### src/rtl/seq_mux_pkg.sv
// Shared types and constants for the sequenceur_mux_1x8 slice.
// Imported by the 8:1 mux and by the sequencer top.
package seq_mux_pkg;

  localparam int SEL_W  = 3;
  localparam int WORD_W = 8;

  localparam logic [SEL_W-1:0] SEL_LAST = 3'd7;

  typedef enum logic [1:0] {
    ST_IDLE,
    ST_SHIFT,
    ST_PARITY,
    ST_GAP
  } state_t;

  function automatic logic even_par(
    input logic [WORD_W-1:0] w
  );
    return ^w;
  endfunction

endpackage

### src/rtl/multiplexeur_1x8.sv
// Purely combinational 8:1 bit multiplexer.
// Input a is selected by s0=0, through h selected by s0=7.
module multiplexeur_1x8
  import seq_mux_pkg::*;
(
  input  logic             a,
  input  logic             b,
  input  logic             c,
  input  logic             d,
  input  logic             e,
  input  logic             f,
  input  logic             g,
  input  logic             h,
  input  logic [SEL_W-1:0] s0,
  output logic             s
);

  always_comb begin
    s = 1'b0;
    unique case (s0)
      3'd0: s = a;
      3'd1: s = b;
      3'd2: s = c;
      3'd3: s = d;
      3'd4: s = e;
      3'd5: s = f;
      3'd6: s = g;
      3'd7: s = h;
      default: s = 1'b0;
    endcase
  end

endmodule

### src/rtl/sequenceur_mux_1x8.sv
// Parallel-to-serial sequencer sweeping the select of multiplexeur_1x8.
// Optional parity beat: define SEQ_MUX_PARITY_EN.
module sequenceur_mux_1x8
  import seq_mux_pkg::*;
#(
  parameter int unsigned GAP = 0
) (
  input  logic              clk,
  input  logic              reset,
  input  logic              in_valid,
  output logic              in_ready,
  input  logic [WORD_W-1:0] in_data,
  output logic              out_valid,
  input  logic              out_ready,
  output logic              out_bit,
  output logic              out_first,
  output logic              out_last,
  output logic [SEL_W-1:0]  sel
);

  localparam logic [3:0] GAP_LAST =
    4'((GAP > 0) ? GAP - 1 : 0);

  state_t            state_q, state_d;
  logic [SEL_W-1:0]  sel_q, sel_d;
  logic [WORD_W-1:0] word_q;
  logic [3:0]        cnt_q, cnt_d;
  logic              load;
  logic              ready_q;
  logic              valid_q;
  logic              first_q;
  logic              last_q;
  logic              last_d;
  logic              beat_done;
  logic              mux_s;

  assign beat_done = valid_q && out_ready;

  always_comb begin
    state_d = state_q;
    sel_d   = sel_q;
    cnt_d   = cnt_q;
    load    = 1'b0;
    unique case (state_q)
      ST_IDLE: begin
        if (in_valid && ready_q) begin
          load    = 1'b1;
          sel_d   = '0;
          state_d = ST_SHIFT;
        end
      end
      ST_SHIFT: begin
        if (beat_done) begin
          if (sel_q != SEL_LAST) begin
            sel_d = sel_q + 3'd1;
          end else begin
            cnt_d = '0;
`ifdef SEQ_MUX_PARITY_EN
            state_d = ST_PARITY;
`else
            state_d = (GAP > 0) ? ST_GAP : ST_IDLE;
`endif
          end
        end
      end
      ST_PARITY: begin
`ifdef SEQ_MUX_PARITY_EN
        if (beat_done) begin
          cnt_d   = '0;
          state_d = (GAP > 0) ? ST_GAP : ST_IDLE;
        end
`else
        state_d = ST_IDLE;
`endif
      end
      ST_GAP: begin
        if (cnt_q == GAP_LAST) begin
          state_d = ST_IDLE;
        end else begin
          cnt_d = cnt_q + 4'd1;
        end
      end
      default: state_d = ST_IDLE;
    endcase
  end

`ifdef SEQ_MUX_PARITY_EN
  assign last_d = (state_d == ST_PARITY);
`else
  assign last_d = (state_d == ST_SHIFT) &&
                  (sel_d == SEL_LAST);
`endif

  // Handshake flags are computed from next state so they register cleanly.
  always_ff @(posedge clk or posedge reset) begin
    if (reset) begin
      state_q <= ST_IDLE;
      sel_q   <= '0;
      word_q  <= '0;
      cnt_q   <= '0;
      ready_q <= 1'b0;
      valid_q <= 1'b0;
      first_q <= 1'b0;
      last_q  <= 1'b0;
    end else begin
      state_q <= state_d;
      sel_q   <= sel_d;
      cnt_q   <= cnt_d;
      if (load) begin
        word_q <= in_data;
      end
      ready_q <= (state_d == ST_IDLE);
      valid_q <= (state_d == ST_SHIFT) ||
                 (state_d == ST_PARITY);
      first_q <= (state_d == ST_SHIFT) &&
                 (sel_d == '0);
      last_q  <= last_d;
    end
  end

  multiplexeur_1x8 u_mux (
    .a  (word_q[0]),
    .b  (word_q[1]),
    .c  (word_q[2]),
    .d  (word_q[3]),
    .e  (word_q[4]),
    .f  (word_q[5]),
    .g  (word_q[6]),
    .h  (word_q[7]),
    .s0 (sel_q),
    .s  (mux_s)
  );

`ifdef SEQ_MUX_PARITY_EN
  assign out_bit = (state_q == ST_PARITY) ?
                   even_par(word_q) : mux_s;
`else
  assign out_bit = mux_s;
`endif

  assign in_ready  = ready_q;
  assign out_valid = valid_q;
  assign out_first = first_q;
  assign out_last  = last_q;
  assign sel       = sel_q;

endmodule

### config.mk
export PLATFORM = ihp-sg13g2
export DESIGN_NAME = sequenceur_mux_1x8
export DESIGN_NICKNAME = d
export VERILOG_FILES = /design/src/rtl/seq_mux_pkg.sv /design/src/rtl/multiplexeur_1x8.sv /design/src/rtl/sequenceur_mux_1x8.sv
export SDC_FILE = /design/constraint.sdc
export NUM_CORES = 1
export LEC_CHECK = 0
export ABC_AREA = 1
export BUFFER_PORTS_ARGS = -buffer_cell sg13g2_buf_2
export CAP_MARGIN = 40
export CORE_MARGIN = 25
export CORE_UTILIZATION = 39
export DETAILED_ROUTE_END_ITERATION = 7
export PLACE_DENSITY_LB_ADDON = 0.08
export SYNTH_ARGS = -nofsm -noshare
export SYNTH_HDL_FRONTEND = slang
export SYNTH_SLANG_ARGS = --single-unit
### constraint.sdc
create_clock -name clk -period 1.5 [get_ports clk]
set_input_delay 0.075 -clock clk [delete_from_list [all_inputs] [get_ports clk]]
set_output_delay 0.075 -clock clk [all_outputs]
set_load 0.01 [all_outputs]
## Word-level counts from Yosys, hierarchy flattened

Index checks and enable logic that the tools add are counted.

| operators by class | value |
|---|---|
| add/sub/neg operators | 2 |
| eq/ne operators | 17 |
| multiplexer cells | 16 |
| reduce and logical (&&, ||, !) cells | 12 |

Operators by type and width:

| kind | number |
|---|---|
| $eq A3 B3 Y1 const B | 5 |
| $mux W4 | 3 |
| $mux W3 | 3 |
| $mux W2 | 4 |
| $pmux W1 S8 | 1 |
| $pmux W2 S4 | 1 |
| $pmux W4 S2 | 1 |
| $eq A2 B2 Y1 const B | 3 |
| $eq A3 B2 Y1 const B | 2 |
| $logic_not A3 Y1 | 2 |
| $ne A2 B2 Y1 const B | 3 |
| $pmux W3 S2 | 1 |
| $add A4 B1 Y4 const B | 1 |
| $eq A2 B1 Y1 const B | 2 |
| $logic_and A1 B1 Y1 | 4 |
| $logic_not A2 Y1 | 2 |
| $logic_not A4 Y1 | 1 |
| $reduce_and A4 Y1 | 1 |
| $add A3 B1 Y3 const B | 1 |
| $eq A3 B1 Y1 const B | 1 |
| $ne A3 B3 Y1 const B | 1 |
| $mux W1 | 2 |
| $reduce_bool A2 Y1 | 1 |
| $logic_or A1 B1 Y1 | 1 |

| word-level totals | value |
|---|---|
| bits in registers | 21 |
| bits of input ports | 12 |

## Logic depth before layout (Yosys ltp)

Gate-level depths: netlist (run 1).

| depth | value |
|---|---|
| depth in word-level cells | 6 |
| mapped depth | 8 |
| gate-level depth less buffers | 8 |

## Hierarchy

Synthesis (run 1) repeated with hierarchy kept, for this count alone.

| unflattened totals | value |
|---|---|
| cell total of the unflattened synthesis | 133 |
| area total of the unflattened synthesis | 1,997.7 µm² |

Modules (own cells, without submodules):

| module | instances | cells each | area each (µm²) | seq. area each (µm²) |
|---|---|---|---|---|
| sequenceur_mux_1x8 | 1 | 107 | 1,790.8 | 1,028.8 |
| multiplexeur_1x8 | 1 | 26 | 206.8 | 0.0 |

## Worst setup path after synthesis (run 1)

No wires, ideal clock.

| path | value |
|---|---|
| path type | reg2reg |
| start point | register ready_q (netlist: in_ready) |
| end point | register word_q[0] |
| library setup time | 122 ps |
| arrival time | 714 ps |
| required time | 1,378 ps |
| slack | 664 ps |
| cell stages (with the launch flop) | 5 |
| path buffers | 1 |
| clock period less this slack | 836 ps |
| path through | dfrbpq_1 -> nand3_1 -> nor2_2 -> buf_8 -> mux2_1 |

| on the way | value |
|---|---|
| longest elaborated chain between the ends | 3 |

Ends and longest elaborated chain:

| element | line | RTL |
|---|---|---|
| start, declared | sequenceur_mux_1x8.sv:29 | `logic ready_q;` |
| start signal, assigned | sequenceur_mux_1x8.sv:112 | `ready_q <= (state_d == ST_IDLE);` |
| $logic_and A1 B1 Y1 | sequenceur_mux_1x8.sv:46 | `if (in_valid && ready_q) begin` |
| $mux W1 | sequenceur_mux_1x8.sv:46 |  |
| $mux W1 | sequenceur_mux_1x8.sv:44 | `unique case (state_q)` |
| end signal, assigned | sequenceur_mux_1x8.sv:110 | `word_q <= in_data;` |
| end, declared | sequenceur_mux_1x8.sv:26 | `logic [WORD_W-1:0] word_q;` |

No other way between the ends.
A chain may end at the register's enable or synchronous reset.

## Final worst setup path (run 1)

| path | value |
|---|---|
| start point | register sel_q[1] (netlist: sel[1]) |
| end point | output port out_bit |

| on the way | value |
|---|---|
| longest elaborated chain between the ends | 2 |
| elaborated cells between the ends (all ways) | 9 |
| those cells by class | 7 x eq/ne; 1 x mux; 1 x reduce/logical |

Ends and longest elaborated chain:

| element | line | RTL |
|---|---|---|
| start, declared | sequenceur_mux_1x8.sv:25 | `logic [SEL_W-1:0] sel_q, sel_d;` |
| start signal, assigned | sequenceur_mux_1x8.sv:107 | `sel_q <= sel_d;` |
| $eq A3 B3 Y1 (tied with other cells) | multiplexeur_1x8.sv:20 | `unique case (s0)` |
| $pmux W1 S8 (*) | multiplexeur_1x8.sv:20 |  |
| end, declared | sequenceur_mux_1x8.sv:15 | `output logic out_bit,` |

Mark *: on every way between the ends. The rest lies on a longest branch, timed or not.

==> metrics, run 1 <==
Initial DRT Pass Iterations 4; period utilization 72.0%; Yosys top cell area share 53.4%; DR WL/cell 21.1 um; Synth cell types 21; Die Height 120 um; Reg clk slew, reported paths 0.04 ns; DRT Wirelength 3.28 mm; Worst Max-Slew Pin Slew 0.217 ns; DIE AREA 14500 um^2; I/O pin total 20; switch share 26.8%; f_max 0.926 GHz; CP Data Required Time 1.42 ns; fin nets 166; Setup crit end kind primary output; Clk pwr share 12.9%; most frequent cell after synthesis nand2_1; top post-synthesis cells by count nand2_1, dfrbpq_1, nor2_1; Vias/cell 5.35; fraction of layout cells with a size suffix above 1 23.2%; Starting Density 40.7%; status finished, final reports clean; Metal4 wire length 42 um; Tapcells 0; # diodes 0; # rows 18; Int Pwr 1.43 mW; main area contributors after synthesis dfrbpq_1, nand2_1, nor2_1; sequential share of power 59.4%; I/O Buffers 19; Final Skew 0.00293 ns; CTS sink count 21; CTS Buf Count 5; drt initial violations 71; yosys warns 1; Crit Path Max Fanout 7; DP Worst Slack 0.466 ns; logic gate share of total power 27.8%; GR Util All Layers 3.47%; P_sw 0.524 mW; first-pass GRT wire length 5.33 mm; chip width 120 um; pins over their fanout limit 0; largest net degree at the start of global routing 9; H-tree Lvls 2; initial antenna violation count 0; leakage 165 nW; total grt overflow 0; synth-to-layout area growth 13.5%; minimum clock period 1.08 ns; cells after synthesis 126; Root Driver buf_4; Mean Syn Cell Area 15.3 um^2; delay-heaviest family, CP simple AND/OR/NAND/NOR gates; PwrDens 893 nW/um^2; core area 4740 um^2; # resized after CTS 0; DR vias 830; crit path kind reg -> out; sequential share of the synthesized area 53.4%; Buf/Inv on CP 2; Crit-path slowest cell dfrbpq_1; Max stage delay on crit path 0.26 ns; cts hold-fix bufs 0; endpoints failing setup 0; TNS Setup 0 ns; clock latency on the worst-skew pair 0.19 ns; Fin. Hold Viols 0; CTS tree done; Synth area leader dfrbpq_1; RSZ-0062 raised after global routing no; Post-route DRC 0; worst hold path class in -> reg; wire length on Metal3 1.39 mm; Slew Viols, Final 0; placer congestion estimate 0.490; Post CTS Setup Buffer Count 0; synthesized area 1930 um^2; peak supply drop 5580 uV; final core occ 46.2%; dpl hpwl 2.69 mm; crit-path cells inv_1, nand2_1, nor2_1, nor4_1, nor2_1, buf_2; vias in the first global route 864; Synth Net Count 138; relative slew slack 91.3%; Max Cap Viol 0; flops & latches, synth 21; crit path launch type flop; fin worst setup slack 0.420 ns; Arrival @ worst endpoint 1.01 ns; Max Root-Sink Buffers 2; WL Metal2 1.84 mm; most used cell, CP nor2_1; Routed Antenna Nets 0; Primary FF master, synth dfrbpq_1
-- worst reg2reg max path, stage delays in order (launching register included) --
cell	delay [ns]
dfrbpq_1	0.21
inv_4	0.03
nand3_1	0.11
nor2_2	0.19
buf_1	0.19
mux2_1	0.18
-- final cells by class --
cell class / count / area, um^2
multi-input cells: 86 / 769
fillers: 305 / 2550
flip-flops and latches: 21 / 1030
clock inverters: 3 / 16.3
clock buffers: 5 / 72.6
repair buffers: 22 / 194
inverters: 18 / 105
-- registers in the layout, indices dropped and copies added, names as in the netlist --
| signal | count |
|---|---|
| out_first | 1 |
| out_valid | 1 |
| out_last | 1 |
| state_q | 2 |
| in_ready | 1 |
| cnt_q | 4 |
| sel | 3 |
| word_q | 8 |
-- stage by stage --
stage	cell area (um^2)	instances	hold slack (ns)	power [mW]
after floorplan	1930	126	0.174	1.53
after global placement	2100	147	0.247	1.72
after detailed placement	2100	147	0.243	1.73
after CTS	2190	155	0.0397	1.98
after global routing	2190	155	0.0434	2.09
final	2190	155	0.0487	1.95
-- cells in the final DEF, fill, tap and decap left out --
cell,count
mux2_1,2
nand2b_1,1
xnor2_1,1
inv_4,1
nor2_1,17
nor3_1,4
inv_2,1
nor2b_1,2
dfrbpq_1,21
a21oi_1,2
nand2b_2,1
o21ai_1,11
nand2_1,27
buf_2,19
inv_1,19
mux2_2,2
nor4_1,1
nand4_1,2
buf_1,3
nand2_2,4
buf_4,5
nand3_1,6
nor2_2,3
-- kinds of logic after synthesis --
logic type / count (synthesis) / synth area share [%]
buffers and inverters: 19 / 6.69
AO/OA/AOI/OAI: 13 / 6.12
XOR/XNOR: 1 / 0.753
multiplexers: 4 / 3.95
flip-flops: 21 / 53.4
AND/OR/NAND/NOR: 68 / 29.1
-- path summary, 6_finish.rpt --
path / cells past startpoint / to / from / slack [ns]
setup reg to reg: 5 / word_q[3] / state_q[1] / 0.47
hold reg to reg: 2 / word_q[6] / word_q[6] / 0.32
min in group asynchronous: 2 / word_q[7] / reset / 0.21
hold / removal: 3 / word_q[5] / in_data[5] / 0.05
max in group asynchronous: 3 / state_q[0] / reset / 1.00
setup / recovery: 6 / out_bit / sel[1] / 0.42
-- power groups by stage --
stage / Clock (mW) / Sequential, mW / Combinational (mW)
2_1_floorplan: 0 / 1.15 / 0.376
3_3_place_gp: 0 / 1.17 / 0.552
3_5_place_dp: 0 / 1.17 / 0.554
4_1_cts: 0.263 / 1.16 / 0.557
5_1_grt: 0.284 / 1.18 / 0.623
6_report: 0.251 / 1.16 / 0.543
-- routing by layer --
layer | vias up | share of wire (%) | track usage (%)
Metal5 | - | 0 | 0
Metal4 | 0 | 1.3 | 0
Metal3 | 11 | 42 | 5.40
Metal2 | 343 | 56 | 8.88
Metal1 | 476 | - | -
(Power assumes the default switching activity.)
==> inputs of run 2 (changes only) <==
- clock period: 1.5 -> 1 ns (I/O delays scaled with it)
==> run 2 against run 1 <==
Effect of this change:
- sequential power up 48%
- critical endpoint unchanged
- critical path type unchanged
- clock power rose by 53%
- non-clock buffer count rose by 14
- first-iteration DRC count grew 15%
- clock skew is 0.00091 ns higher
- sequential share of layout area shrank 3.6 points
==> metrics, run 2 (synthesized netlist as in run 1, its figures left out) <==
DR vias 935 (was 830); Crit Path Max Fanout 4 (was 7); initial antenna violation count 0 (unchanged); CTS sink count 21 (unchanged); endpoints failing setup 0 (unchanged); minimum clock period 0.966 ns; DIE AREA 14500 um^2 (unchanged); Max Cap Viol 0 (unchanged); synth-to-layout area growth 23.3% (was 13.5%); core area 4740 um^2 (unchanged); Crit-path slowest cell dfrbpq_2 (was dfrbpq_1); first-pass GRT wire length 5.67 mm (was 5.33 mm); worst hold path class in -> reg (unchanged); peak supply drop 6450 uV (was 5580 uV); RSZ-0062 raised after global routing yes (was no); drt initial violations 82 (was 71); R2R setup slack 0.06 ns (was 0.47 ns); wire length on Metal3 1.45 mm (was 1.39 mm); WL Metal2 2.22 mm (was 1.84 mm); total grt overflow 0 (unchanged); fin worst setup slack 0.0343 ns (was 0.420 ns); chip width 120 um (unchanged); # diodes 0 (unchanged); r2r endpoint word_q[3] (unchanged); Total Power 3.20 mW (was 1.95 mW); Top reg by flops word_q (unchanged); # rows 18 (unchanged); relative slew slack 92.1% (was 91.3%); worst r2r path cells 5 (unchanged); I/O Buffers 19 (unchanged); Buf/Inv on CP 2 (unchanged); status finished, final reports clean (unchanged); pins over their fanout limit 0 (unchanged); vias in the first global route 918 (was 864); PwrDens 1350 nW/um^2 (was 893 nW/um^2); delay-heaviest family, CP simple AND/OR/NAND/NOR gates (unchanged); CTS Buf Count 5 (unchanged); Fin. Hold Viols 0 (unchanged); R2R Path Start state_q[1] (unchanged); crit path launch type flop (unchanged); Root Driver buf_4 (unchanged); CP Data Required Time 0.95 ns (was 1.42 ns); Worst Hold End word_q[5] (unchanged); Filler Cell Count 292 (was 305); Die Height 120 um (unchanged); crit path kind reg -> out (unchanged); CTS tree done (unchanged); Metal4 wire length 69 um (was 42 um); f_max 1.04 GHz; Setup crit end kind primary output (unchanged); HP Start in_data[5] (unchanged); leakage 159 nW (was 165 nW); Tapcells 0 (unchanged); fraction of layout cells with a size suffix above 1 29.0% (was 23.2%); crit-path cells inv_2, nand2_1, nor2_1, nor4_1, nor2_1, buf_2 (was inv_1, nand2_1, nor2_1, nor4_1, nor2_1, buf_2); Worst Max-Slew Pin Slew 0.197 ns (was 0.217 ns); cts hold-fix bufs 0 (unchanged); Starting Density 40.7% (unchanged); H-tree Lvls 2 (unchanged); WHS 0.0196 ns (was 0.0487 ns); placer congestion estimate 0.492 (was 0.490); DR WL/cell 22.1 um (was 21.1 um); dpl hpwl 2.84 mm (was 2.69 mm); hold-critical path depth 3 (unchanged); Reg clk slew, reported paths 0.04 ns (about the same); Vias/cell 5.53 (was 5.35); most frequent cells in the layout nand2_1, buf_2, dfrbpq_1, inv_1, nor2_1 (was nand2_1, dfrbpq_1, inv_1, buf_2, nor2_1); most used cell, CP nor2_1 (unchanged); placed cell areas 2150 um^2 (was 2100 um^2); period utilization 96.6%; Slew Viols, Final 0 (unchanged); TNS Setup 0 ns (unchanged); largest net degree at the start of global routing 9 (unchanged); clock latency on the worst-skew pair 0.19 ns (about the same); Arrival @ worst endpoint 0.92 ns (was 1.01 ns); GR Util All Layers 3.66% (was 3.47%); Post-route DRC 0 (unchanged); DRT Wirelength 3.74 mm (was 3.28 mm); Max stage delay on crit path 0.23 ns (was 0.26 ns); most common cell after layout, fill and taps aside nand2_1 (unchanged); I/O pin total 20 (unchanged); Initial DRT Pass Iterations 4 (unchanged); max FFs per register 8 (unchanged); post-route cell area 2380 um^2 (was 2190 um^2); Final Skew 0.00385 ns (was 0.00293 ns); Max Root-Sink Buffers 2 (unchanged); Routed Antenna Nets 0 (unchanged); fin nets 180 (was 166); DP Worst Slack 0.0706 ns (was 0.466 ns)
## run 2: cell count changes in the layout (fill, tap and decap cells not counted), moves of 2 or more
cell,delta
buf_1,+7
buf_4,+3
buf_8,+3
dfrbpq_1,-2
dfrbpq_2,+2
inv_1,-2
inv_2,+2
## run 2: final cells by class
type | count | area [um^2] | area share (%)
clock buffer | 5 | 72.6 | 3.06
clock inverter | 3 | 16.3 | 0.688
multi-input combinational | 86 | 777 | 32.7
timing repair buffer | 36 | 368 | 15.5
sequential | 21 | 1030 | 43.5
inverter | 18 | 109 | 4.58
## run 2: layer usage
layer | vias up | part of all wire (%) | GRT usage, %
Metal5 | - | 0 | 0
Metal4 | 0 | 1.8 | 0.0990
Metal3 | 15 | 39 | 5.28
Metal2 | 419 | 59 | 9.84
Metal1 | 501 | - | -
## run 2: power by group
part | internal, mW | switching (mW)
sequential | 1.60 | 0.122
combinational | 0.529 | 0.571
clock | 0.193 | 0.190
## run 2: timing repair
action                     4_1_cts  5_1_grt
setup endpoints to repair        1        3
resized for setup                1       12
pin swaps                        0        6
setup buffers                    2        7
## run 2: tightest hold or removal path, stage by stage
cell and delay (ns):
buf_2 0.06, nand2_1 0.04, o21ai_1 0.04
## run 2: through the flow
stage | std cells | utilization, %
2_1_floorplan | 126 | -
3_3_place_gp | 152 | 45.4
3_5_place_dp | 152 | 45.4
4_1_cts | 162 | 47.7
5_1_grt | 169 | 50.2
6_report | 169 | 50.2
## run 2: how the worst max path moves through the flow
stage,end,start,slack (ns),depth (start not counted)
global route,out_bit,sel[0],-0.05,7
detailed placement,word_q[3],state_q[1],0.07,5
CTS,out_bit,sel[0],0.004,7
finish,out_bit,sel[0],0.03,6
global placement,out_first,state_q[1],0.09,8
floorplan,word_q[0],in_ready,0.16,4
==> inputs of run 3 (changes only) <==
- ABC_AREA: 1 -> not set
==> run 3 against run 2 <==
Effect of this change:
- clock power fell by 24%
- highest routed layer unchanged
- non-clock buffer count fell by 9
- maximum frequency rose by 2.6%
- synthesized cell count fell by 35%
- first-iteration DRC count fell by 40%
- worst setup slack improved by 0.025 ns
==> metrics, run 3 <==
status finished, final reports clean (unchanged); Final Skew 0.00372 ns (was 0.00385 ns); Synth cell types 24 (was 21); DR vias 645 (was 935); WHS 0.0393 ns (was 0.0196 ns); placed cell areas 1970 um^2 (was 2150 um^2); H-tree Lvls 2 (unchanged); Arrival @ worst endpoint 0.89 ns (was 0.92 ns); R2R setup slack 0.10 ns (was 0.06 ns); Yosys top cell area share 57.5% (was 53.4%); most frequent cell after synthesis dfrbpq_1 (was nand2_1); CP Data Required Time 0.95 ns (about the same); CTS tree done (unchanged); R2R Path Start out_valid (was state_q[1]); Slew Viols, Final 0 (unchanged); dpl hpwl 2.45 mm (was 2.84 mm); Crit Path Max Fanout 4 (unchanged); crit path kind reg -> out (unchanged); Vias/cell 5.61 (was 5.53); Initial DRT Pass Iterations 3 (was 4); hold-critical path depth 2 (was 3); sequential share of the synthesized area 57.5% (was 53.4%); # diodes 0 (unchanged); leakage 151 nW (was 159 nW); Setup crit end kind primary output (unchanged); largest net degree at the start of global routing 9 (unchanged); most frequent cells in the layout buf_2, dfrbpq_1, mux2_1, nor2_1, inv_1 (was nand2_1, buf_2, dfrbpq_1, inv_1, nor2_1); PwrDens 1380 nW/um^2 (was 1350 nW/um^2); clock latency on the worst-skew pair 0.20 ns (was 0.19 ns); Fin. Hold Viols 0 (unchanged); cells after synthesis 82 (was 126); total grt overflow 0 (unchanged); TNS Setup 0 ns (unchanged); fin nets 126 (was 180); Metal4 Use GR 0% (was 0.0990%); first-pass GRT wire length 4.87 mm (was 5.67 mm); synth-to-layout area growth 14.3% (was 23.3%); I/O Buffers 19 (unchanged); period utilization 94.1% (was 96.6%); flops & latches, synth 21 (unchanged); GR Util All Layers 3.31% (was 3.66%); Primary FF master, synth dfrbpq_1 (unchanged); Worst Max-Slew Pin Slew 0.205 ns (was 0.197 ns); Max stage delay on crit path 0.25 ns (was 0.23 ns); yosys warns 1 (unchanged); Synth area leader dfrbpq_1 (unchanged); Top reg by flops word_q (unchanged); minimum clock period 0.941 ns (was 0.966 ns); Post-route DRC 0 (unchanged); endpoints failing setup 0 (unchanged); Root Driver buf_2 (was buf_4); GR peak layer Metal2 (unchanged); Metal3 Usage GRT 5.22% (was 5.28%); Reg clk slew, reported paths 0.06 ns (was 0.04 ns); peak supply drop 6940 uV (was 6450 uV); Starting Density 41.4% (was 40.7%); initial antenna violation count 0 (unchanged); r2r endpoint in_ready (was word_q[3]); Die Height 118 um (was 120 um); main area contributors after synthesis dfrbpq_1, mux2_1, mux4_1 (was dfrbpq_1, nand2_1, nor2_1); drt initial violations 49 (was 82); most common cell after layout, fill and taps aside buf_2 (was nand2_1); core area 4320 um^2 (was 4740 um^2); top post-synthesis cells by count dfrbpq_1, mux2_1, nor2_1 (was nand2_1, dfrbpq_1, nor2_1); Tapcells 0 (unchanged); RSZ-0062 raised after global routing yes (unchanged); placer congestion estimate 0.470 (was 0.492); post-route cell area 2040 um^2 (was 2380 um^2); Metal2 GRT Util 8.39% (was 9.84%); CTS sink count 21 (unchanged); Mean Syn Cell Area 21.8 um^2 (was 15.3 um^2); worst r2r path cells 5 (unchanged); Crit-path slowest cell dfrbpq_2 (unchanged); CTS Buf Count 5 (unchanged); crit path launch type flop (unchanged); crit-path cells mux4_1, mux2_1, buf_2 (was inv_2, nand2_1, nor2_1, nor4_1, nor2_1, buf_2); Synth Net Count 94 (was 138); DIE AREA 13900 um^2 (was 14500 um^2); DRT Wirelength 2.98 mm (was 3.74 mm); HP Start in_data[7] (was in_data[5]); vias in the first global route 717 (was 918); pins over their fanout limit 0 (unchanged); chip width 118 um (was 120 um); max FFs per register 8 (unchanged); DR WL/cell 25.9 um (was 22.1 um); Max Cap Viol 0 (unchanged); worst hold path class in -> reg (unchanged); Worst Hold End word_q[7] (was word_q[5]); I/O pin total 20 (unchanged); Routed Antenna Nets 0 (unchanged); f_max 1.06 GHz (was 1.04 GHz); Max Root-Sink Buffers 2 (unchanged); synthesized area 1790 um^2 (was 1930 um^2); # rows 17 (was 18); relative slew slack 91.8% (was 92.1%); fraction of layout cells with a size suffix above 1 34.8% (was 29.0%)
run 3: worst max-delay path by stage:
stage / start / end / slack [ns] / depth (start not counted)
detailed placement: sel[0] / in_ready / 0.09 / 5
finish: sel[0] / out_bit / 0.06 / 3
global placement: sel[0] / in_ready / 0.09 / 5
global route: sel[0] / out_bit / -0.01 / 3
floorplan: sel[0] / in_ready / 0.12 / 6
CTS: sel[0] / out_bit / 0.03 / 3
run 3: logic make-up after synthesis:
family          after synthesis  share of synthesized area [%]
compound gates                7                           3.65
buf+inv                       7                           4.67
xor+xnor                      2                           1.62
flops                        21                           57.5
mux                          12                           14.4
simple gates                 33                           18.2
run 3: repair_timing:
item | CTS | global route
pin swaps | 0 | 2
hold buffers | 0 | 0
endpoints found under the setup margin | 1 | 12
setup buffers | 0 | 1
resized for setup | 1 | 4
run 3: worst max-delay path, delay by kind of cell (launching register included):
| family | cells | cell delay, ns |
|---|---|---|
| buffers and inverters | 1 | 0.09 |
| multiplexers | 2 | 0.36 |
| flip-flops | 1 | 0.25 |
run 3: where the power goes:
part	total [mW]	internal [mW]	switching [mW]
logic	0.747	0.426	0.321
clock network	0.291	0.109	0.182
registers	1.79	1.61	0.177
total	2.82	2.14	0.680
run 3: final cells by class:
type,count,area [um^2]
multi-input combinational,54,677
clock buffer,5,45.4
inverter,5,29.0
clock inverter,3,16.3
sequential,21,1030
timing repair buffer,27,243
fill,262,2270
run 3: stage by stage:
step	setup WS, ns	total power, mW	std cells	utilization (%)
final	0.0591	2.82	115	47.4
after global routing	-0.0109	3.00	115	47.4
after CTS	0.0309	2.85	114	46.9
after detailed placement	0.0929	2.57	107	45.6
after global placement	0.0864	2.56	107	45.6
after floorplan	0.123	2.35	82	-
run 3: routing by layer:
| layer | wire length [um] | up-vias | share of wire (%) |
|---|---|---|---|
| Metal4 | 17 | 0 | 0.57 |
| Metal1 | - | 369 | - |
| Metal2 | 1660 | 274 | 56 |
| Metal5 | 0 | - | 0 |
| Metal3 | 1310 | 2 | 44 |
